`config.mk`:
```
export PLATFORM = asap7
export DESIGN_NAME = wb_arbiter_flat
export DESIGN_NICKNAME = d
export VERILOG_FILES = /design/src/rtl/wb_arbiter_pkg.sv /design/src/rtl/wb_arbiter_if.sv /design/src/rtl/wb_fifo.sv /design/src/rtl/wb_arbiter.sv /design/src/flat_wrapper.sv
export SDC_FILE = /design/constraint.sdc
export NUM_CORES = 1
export LEC_CHECK = 0
export BUFFER_PORTS_ARGS = -buffer_cell BUFx2_ASAP7_75t_R
export CAP_MARGIN = 20
export CORE_UTILIZATION = 55
export CORNER = BC
export CTS_CLUSTER_SIZE = 40
export DETAILED_ROUTE_END_ITERATION = 7
export GPL_TIMING_DRIVEN = 0
export PLACE_DENSITY = 0.77
export SYNTH_ARGS = -nofsm -noshare
export SYNTH_HDL_FRONTEND = slang
export SYNTH_SLANG_ARGS = --single-unit
```
`constraint.sdc`:
```
# times in ps, capacitances in fF
create_clock -name clk -period 275 [get_ports clk]
set_clock_uncertainty 20 [all_clocks]
set_input_delay 27.5 -clock clk [delete_from_list [all_inputs] [get_ports clk]]
set_output_delay 27.5 -clock clk [all_outputs]
set_load 1 [all_outputs]
```
`src/rtl/wb_arbiter_pkg.sv`:
```
// Shared writeback types: data width, register address, result source and FIFO entry.
package wb_arbiter_pkg;

    localparam int XLEN = 32;

    typedef logic [4:0] rs_addr_t;

    typedef enum logic {
        WB_SRC_ALU = 1'b0,
        WB_SRC_LSU = 1'b1
    } wb_src_t;

    typedef struct packed {
        rs_addr_t          rd;
        logic [XLEN-1:0]   data;
    } wb_entry_t;

    // Writes to x0 are architecturally discarded.
    function automatic logic is_x0(rs_addr_t addr);
        return addr == 5'd0;
    endfunction

endpackage

```
`src/rtl/wb_arbiter_if.sv`:
```
// Result-source handshakes, register-file write port and FIFO status of the writeback arbiter.
interface wb_arbiter_if #(
    parameter int LSU_FIFO_DEPTH = 4
);
    import wb_arbiter_pkg::*;

    localparam int CNT_W = $clog2(LSU_FIFO_DEPTH) + 1;

    logic              alu_valid;
    logic              alu_ready;
    rs_addr_t          alu_rd;
    logic [XLEN-1:0]   alu_data;
    logic              lsu_valid;
    rs_addr_t          lsu_rd;
    logic [XLEN-1:0]   lsu_data;
    logic              lsu_stall;
    logic              rf_we;
    rs_addr_t          rf_waddr;
    logic [XLEN-1:0]   rf_wdata;
    logic [CNT_W-1:0]  fifo_count;
    logic              overflow;

    modport master (
        output alu_valid, alu_rd, alu_data, lsu_valid, lsu_rd, lsu_data,
        input  alu_ready, lsu_stall, rf_we, rf_waddr, rf_wdata, fifo_count, overflow
    );

    modport slave (
        input  alu_valid, alu_rd, alu_data, lsu_valid, lsu_rd, lsu_data,
        output alu_ready, lsu_stall, rf_we, rf_waddr, rf_wdata, fifo_count, overflow
    );

endinterface

```
`src/rtl/wb_fifo.sv`:
```
// Synchronous in-order FIFO of writeback entries; simultaneous push and pop is legal when full.
module wb_fifo
    import wb_arbiter_pkg::*;
#(
    parameter  int DEPTH = 4,
    localparam int PTR_W = $clog2(DEPTH),
    localparam int CNT_W = PTR_W + 1
) (
    input  logic             clk,
    input  logic             rst,
    input  logic             push,
    input  logic             pop,
    input  wb_entry_t        din,
    output wb_entry_t        head,
    output logic [CNT_W-1:0] count,
    output logic             full,
    output logic             empty
);

    wb_entry_t          mem_r [DEPTH];
    logic [PTR_W-1:0]   rd_ptr_r;
    logic [PTR_W-1:0]   wr_ptr_r;
    logic [CNT_W-1:0]   count_r;
    logic               full_s;
    logic               empty_s;
    logic               do_push_s;
    logic               do_pop_s;

    // Status flags come from the count; a full FIFO still accepts a push paired with a pop.
    always_comb begin
        full_s    = (count_r == CNT_W'(DEPTH));
        empty_s   = (count_r == {CNT_W{1'b0}});
        do_pop_s  = pop && !empty_s;
        do_push_s = push && (!full_s || do_pop_s);
    end

    // Pointer and occupancy bookkeeping; pointers wrap naturally because DEPTH is a power of two.
    always_ff @(posedge clk) begin
        if (rst) begin
            rd_ptr_r <= '0;
            wr_ptr_r <= '0;
            count_r  <= '0;
        end else begin
            if (do_pop_s) begin
                rd_ptr_r <= rd_ptr_r + PTR_W'(1'b1);
            end
            if (do_push_s) begin
                wr_ptr_r <= wr_ptr_r + PTR_W'(1'b1);
            end
            case ({do_push_s, do_pop_s})
                2'b10:   count_r <= count_r + CNT_W'(1'b1);
                2'b01:   count_r <= count_r - CNT_W'(1'b1);
                default: count_r <= count_r;
            endcase
        end
    end

    // Entry storage; stale contents are never observed because count gates the head.
    always_ff @(posedge clk) begin
        if (do_push_s) begin
            mem_r[wr_ptr_r] <= din;
        end
    end

    assign head  = mem_r[rd_ptr_r];
    assign count = count_r;
    assign full  = full_s;
    assign empty = empty_s;

endmodule

```
`src/rtl/wb_arbiter.sv`:
```
// Round-robin writeback arbiter between the ALU (backpressurable) and LSU (buffered) result paths,
// driving a registered register-file write port.
module wb_arbiter
    import wb_arbiter_pkg::*;
#(
    parameter  int LSU_FIFO_DEPTH = 4,
    localparam int CNT_W          = $clog2(LSU_FIFO_DEPTH) + 1
) (
    input  logic         clk,
    input  logic         rst,
    wb_arbiter_if.slave  bus
);

    wb_src_t            last_grant_r;
    logic               rf_we_r;
    rs_addr_t           rf_waddr_r;
    logic [XLEN-1:0]    rf_wdata_r;
    logic               overflow_r;

    wb_entry_t          fifo_head_s;
    logic [CNT_W-1:0]   fifo_count_s;
    logic               fifo_full_s;
    logic               fifo_empty_s;
    logic               fifo_pop_s;
    logic               fifo_push_s;

    wb_entry_t          lsu_beat_s;
    wb_entry_t          grant_entry_s;
    logic               l_present_s;
    logic               alu_ready_s;
    logic               grant_alu_s;
    logic               grant_lsu_s;
    logic               lsu_push_s;
    logic               drop_s;

    wb_fifo #(
        .DEPTH (LSU_FIFO_DEPTH)
    ) u_fifo (
        .clk   (clk),
        .rst   (rst),
        .push  (fifo_push_s),
        .pop   (fifo_pop_s),
        .din   (lsu_beat_s),
        .head  (fifo_head_s),
        .count (fifo_count_s),
        .full  (fifo_full_s),
        .empty (fifo_empty_s)
    );

    // Arbitration: the ALU may proceed unless the LSU has something and had the last turn.
    always_comb begin
        lsu_beat_s    = '{rd: bus.lsu_rd, data: bus.lsu_data};
        l_present_s   = !fifo_empty_s || bus.lsu_valid;
        alu_ready_s   = !l_present_s || (last_grant_r == WB_SRC_LSU);
        grant_alu_s   = bus.alu_valid && alu_ready_s;
        grant_lsu_s   = l_present_s && !grant_alu_s;
        fifo_pop_s    = grant_lsu_s && !fifo_empty_s;
        // An incoming beat bypasses the FIFO only when it is itself the winner.
        lsu_push_s    = bus.lsu_valid && !(grant_lsu_s && fifo_empty_s);
        drop_s        = lsu_push_s && fifo_full_s && !fifo_pop_s;
        fifo_push_s   = lsu_push_s && !drop_s;
        if (grant_alu_s) begin
            grant_entry_s = '{rd: bus.alu_rd, data: bus.alu_data};
        end else if (!fifo_empty_s) begin
            grant_entry_s = fifo_head_s;
        end else begin
            grant_entry_s = lsu_beat_s;
        end
    end

    // Round-robin history, updated only on cycles that grant someone.
    always_ff @(posedge clk) begin
        if (rst) begin
            last_grant_r <= WB_SRC_LSU;
        end else if (grant_alu_s) begin
            last_grant_r <= WB_SRC_ALU;
        end else if (grant_lsu_s) begin
            last_grant_r <= WB_SRC_LSU;
        end else begin
            last_grant_r <= last_grant_r;
        end
    end

    // Registered write port: address/data hold between grants, enable is a single-cycle pulse.
    always_ff @(posedge clk) begin
        if (rst) begin
            rf_we_r    <= 1'b0;
            rf_waddr_r <= '0;
            rf_wdata_r <= '0;
        end else if (grant_alu_s || grant_lsu_s) begin
            rf_we_r    <= !is_x0(grant_entry_s.rd);
            rf_waddr_r <= grant_entry_s.rd;
            rf_wdata_r <= grant_entry_s.data;
        end else begin
            rf_we_r    <= 1'b0;
            rf_waddr_r <= rf_waddr_r;
            rf_wdata_r <= rf_wdata_r;
        end
    end

    // Sticky record of any LSU beat lost to a full FIFO.
    always_ff @(posedge clk) begin
        if (rst) begin
            overflow_r <= 1'b0;
        end else if (drop_s) begin
            overflow_r <= 1'b1;
        end else begin
            overflow_r <= overflow_r;
        end
    end

    assign bus.alu_ready  = alu_ready_s;
    assign bus.lsu_stall  = (fifo_count_s >= CNT_W'(LSU_FIFO_DEPTH - 1));
    assign bus.rf_we      = rf_we_r;
    assign bus.rf_waddr   = rf_waddr_r;
    assign bus.rf_wdata   = rf_wdata_r;
    assign bus.fifo_count = fifo_count_s;
    assign bus.overflow   = overflow_r;

endmodule

```
`src/flat_wrapper.sv`:
```
// flat-port wrapper written by rule: the top's interface ports become plain ports
module wb_arbiter_flat import wb_arbiter_pkg::*;
#(
    parameter  int LSU_FIFO_DEPTH = 4,
    localparam int CNT_W          = $clog2(LSU_FIFO_DEPTH) + 1
)
  (clk, rst, bus_alu_valid, bus_alu_rd, bus_alu_data, bus_lsu_valid, bus_lsu_rd, bus_lsu_data, bus_alu_ready, bus_lsu_stall, bus_rf_we, bus_rf_waddr, bus_rf_wdata, bus_fifo_count, bus_overflow);
  wb_arbiter_if #(.LSU_FIFO_DEPTH(LSU_FIFO_DEPTH)) bus_i ();
  input  logic clk;
  input  logic rst;
  input wire logic [$bits(bus_i.alu_valid)-1:0] bus_alu_valid;
  input wire logic [$bits(bus_i.alu_rd)-1:0] bus_alu_rd;
  input wire logic [$bits(bus_i.alu_data)-1:0] bus_alu_data;
  input wire logic [$bits(bus_i.lsu_valid)-1:0] bus_lsu_valid;
  input wire logic [$bits(bus_i.lsu_rd)-1:0] bus_lsu_rd;
  input wire logic [$bits(bus_i.lsu_data)-1:0] bus_lsu_data;
  output wire logic [$bits(bus_i.alu_ready)-1:0] bus_alu_ready;
  output wire logic [$bits(bus_i.lsu_stall)-1:0] bus_lsu_stall;
  output wire logic [$bits(bus_i.rf_we)-1:0] bus_rf_we;
  output wire logic [$bits(bus_i.rf_waddr)-1:0] bus_rf_waddr;
  output wire logic [$bits(bus_i.rf_wdata)-1:0] bus_rf_wdata;
  output wire logic [$bits(bus_i.fifo_count)-1:0] bus_fifo_count;
  output wire logic [$bits(bus_i.overflow)-1:0] bus_overflow;
  assign bus_i.alu_valid = bus_alu_valid;
  assign bus_i.alu_rd = bus_alu_rd;
  assign bus_i.alu_data = bus_alu_data;
  assign bus_i.lsu_valid = bus_lsu_valid;
  assign bus_i.lsu_rd = bus_lsu_rd;
  assign bus_i.lsu_data = bus_lsu_data;
  assign bus_alu_ready = bus_i.alu_ready;
  assign bus_lsu_stall = bus_i.lsu_stall;
  assign bus_rf_we = bus_i.rf_we;
  assign bus_rf_waddr = bus_i.rf_waddr;
  assign bus_rf_wdata = bus_i.rf_wdata;
  assign bus_fifo_count = bus_i.fifo_count;
  assign bus_overflow = bus_i.overflow;
  wb_arbiter #(.LSU_FIFO_DEPTH(LSU_FIFO_DEPTH)) u_core (.clk(clk), .rst(rst), .bus(bus_i));
endmodule
```
==> flow_summary.toml <==
[status]
violations = "negative hold slack"
status = "finished with violations"

[floorplanning]
initial_core_util_pct = 55.8
core_um2 = 247
pin_count = 122
die_h_um = 17.8
die_x_um = 17.8
num_rows = 58
die_area_um2 = 318

[timing]
worst_pin_slew_ps = 63.4
fmax_ghz = 3.76
hold_viol = 1
rsz0062_at_grt = "false"
fin_setup_tns_ps = 0
holdWs_ps = -0.577
fin_crit_sh_pct = 96.7
finalSetupViolations = 0
drv_slew = 0
relSlewSlack_pct = 80.2
period_needed_ps = 266

[logic_synthesis]
async_flop_share_pct = 0
synth_compound_area_share_pct = 25.6
synthAdderAreaFrac_pct = 0
yosysWarnings = 1
avgSynthCellArea_um2 = 0.126
synth_nets = 1171
synth-seq-cells = 197
synth_top_area_share_pct = 41.7
synth_area_um2 = 138
ys_seq_area_share_pct = 41.7
synth_comb_area_leader = "compound AO/OA/AOI/OAI gates"
yosys.area.top_type = "DFFHQNx1"
yosys-top-cells-area = "DFFHQNx1, NAND2x1, OA211x2"
yosys.area_share.simple_pct = 22.9
synth_ff_type = "DFFHQNx1"
synth_xor_xnor_area_share_pct = 0.233
netlist_instances = 1093
ys_types = 28

[worst_hold_path]
hp-class = "in -> reg"
hold-path-endpoint = "u_core.u_fifo.mem_r[0][29]"
min_delay_path_depth = 5
min_from = "bus_lsu_data[29]"

[setup_path]
reg2reg_from = "u_core.u_fifo.count[2]"
r2r_end = "u_core.u_fifo.mem_r[0][3]"
rr_worst_depth = 10
worstSetupPathType = "reg -> reg"
crit_fanout = 10
end_kind = "flop"
arrival_ps = 301
reg2reg_setup_slack_ps = 9
cp.required_ps = 311
start_kind = "flop"

[final_layout]
drive_gt1_share_pct = 53.8
nets = 1546
nFillCells = 1300
syn_to_final_growth_pct = 25.4
diodes = 0
fin_cells = 1597
final_cell_mix = "BUFx2, NAND2x1, DFFHQNx1"
layout_commonest_cell = "BUFx2"

[placed_design]
dp.cells = 1330
routabilityCongestion = 0.587
hpwlAfterDp_mm = 2.28
io_buffers = 121

[route]
drt-vias-per-instance = 7.24
drc = 0
drt-total-wl_mm = 3.57
antenna_left = 0
vias = 11600
first_pass_iters = 4
wl_per_cell_um = 2.23
drtIter0Drc = 229

[global_routing]
grt_usage_pct = 13.4
grt_max_degree = 20
grt_pass1_vias = 10700
grt_pass1_wl_mm = 5.48
grt_remaining_overflow = 0

[pwr]
p_per_area_mw_per_mm2 = 26100
power.leakage_nw = 112
vdd_drop_max_mv = 8.16

[clocking]
cts_root_buf = "BUFx4"
clkTransAtPathRegs_ps = 16
cts.sinks = 197
cts.htree.levels = 4
clockBufferDepth = 2
clk_latency_ps = 66
cts_buffers = 17
cts_tree = "built"

[job]
maxCapViolCount = 0
==> what timing repair did <==
action,4_1_cts,5_1_grt
gates resized for setup,0,2
hold buffers,230,6
hold endpoints to repair,188,10
setup buffers,0,0
endpoints found under the setup margin,1,1
==> logic make-up (layout without fill, tap and decap cells) <==
family,count (synthesis),in the layout
xor gates and xnor gates,2,2
AOI/OAI and AO/OA,324,324
and+or+nand+nor,357,357
buffers and inverters,213,601
DFF,197,197
==> sequential cells by signal, indices dropped and copies added (netlist names), 2 cells and up, named ones only <==
signal	cells
u_core.u_fifo.mem_r	148
u_core.u_fifo.rd_ptr_r	2
u_core.u_fifo.wr_ptr_r	2
u_core.bus.rf_waddr	5
u_core.u_fifo.count	3
u_core.bus.rf_wdata	32
==> power by group <==
group	internal, mW	leakage, nW	switching, mW
combinational	1.01	79.1	0.638
sequential	1.73	28.8	0.274
clock	0.396	4.47	0.458
==> layout make-up <==
type,instances,area (um^2),share of cell area (%)
Timing Repair Buffer,357,26.0,15.1
Sequential cell,197,57.4,33.2
Tap cell,116,3.38,1.96
Clock buffer,19,3.56,2.06
Multi-Input combinational cell,683,67.2,38.9
Clock inverter,13,2.03,1.17
Inverter,124,5.47,3.16
Buffer,88,7.76,4.49
==> layer usage <==
layer  routed length (um)  track usage [%]
M2                   1290             30.3
M3                   1820             29.0
M4                    354             2.52
M5                    101             2.94
M6                      0                0
M7                      0                0
==> worst max path at each step <==
stage | endpoint | cells past startpoint | slack (ps) | from
after global routing | bus_alu_ready | 6 | 5 | u_core.u_fifo.count[1]
after CTS | bus_alu_ready | 6 | 5 | u_core.u_fifo.count[1]
after floorplan | u_core.bus.rf_we | 9 | 41 | flop
final | u_core.u_fifo.mem_r[0][3] | 10 | 9 | u_core.u_fifo.count[2]
after global placement | u_core.bus.rf_wdata[4] | 8 | 16 | u_core.u_fifo.count[0]
after detailed placement | u_core.bus.rf_wdata[4] | 8 | 15 | u_core.u_fifo.count[0]
==> per-stage QoR <==
stage	worst slack (ps)	util (%)	hold WS (ps)	power, mW	area [um^2]
CTS	4.94	69.8	0.000992	4.48	172
global placement	16.0	60.8	17.4	3.51	150
global route	4.60	70.0	0.631	4.61	173
floorplan	40.7	-	2.23	3.32	138
finish	9.18	70.0	-0.577	4.50	173
detailed placement	14.5	60.8	17.3	3.52	150
==> synthesized netlist by cell type, types with 3 or more instances <==
cell      count
NAND2x1     227
DFFHQNx1    197
OA21x2      161
OA211x2     145
INVx1       122
OR3x1        72
BUFx2        59
AND3x1       38
BUFx3        17
AO21x1       10
BUFx6f        6
OR4x1         6
BUFx4f        5
AND2x2        4
AND4x1        3
NOR2x1        3
OR2x2         3
==> critical path, cell delays in order, from the launching register on <==
cell and delay [ps]:
DFFHQNx1 39, BUFx4f 20, INVx3 9, AND3x1 13, OA21x2 24, OR4x1 32
BUFx3 24, BUFx3 27, NAND2x1 12, OA21x2 16, BUFx2 12
Power figures use the tool's default switching activity.
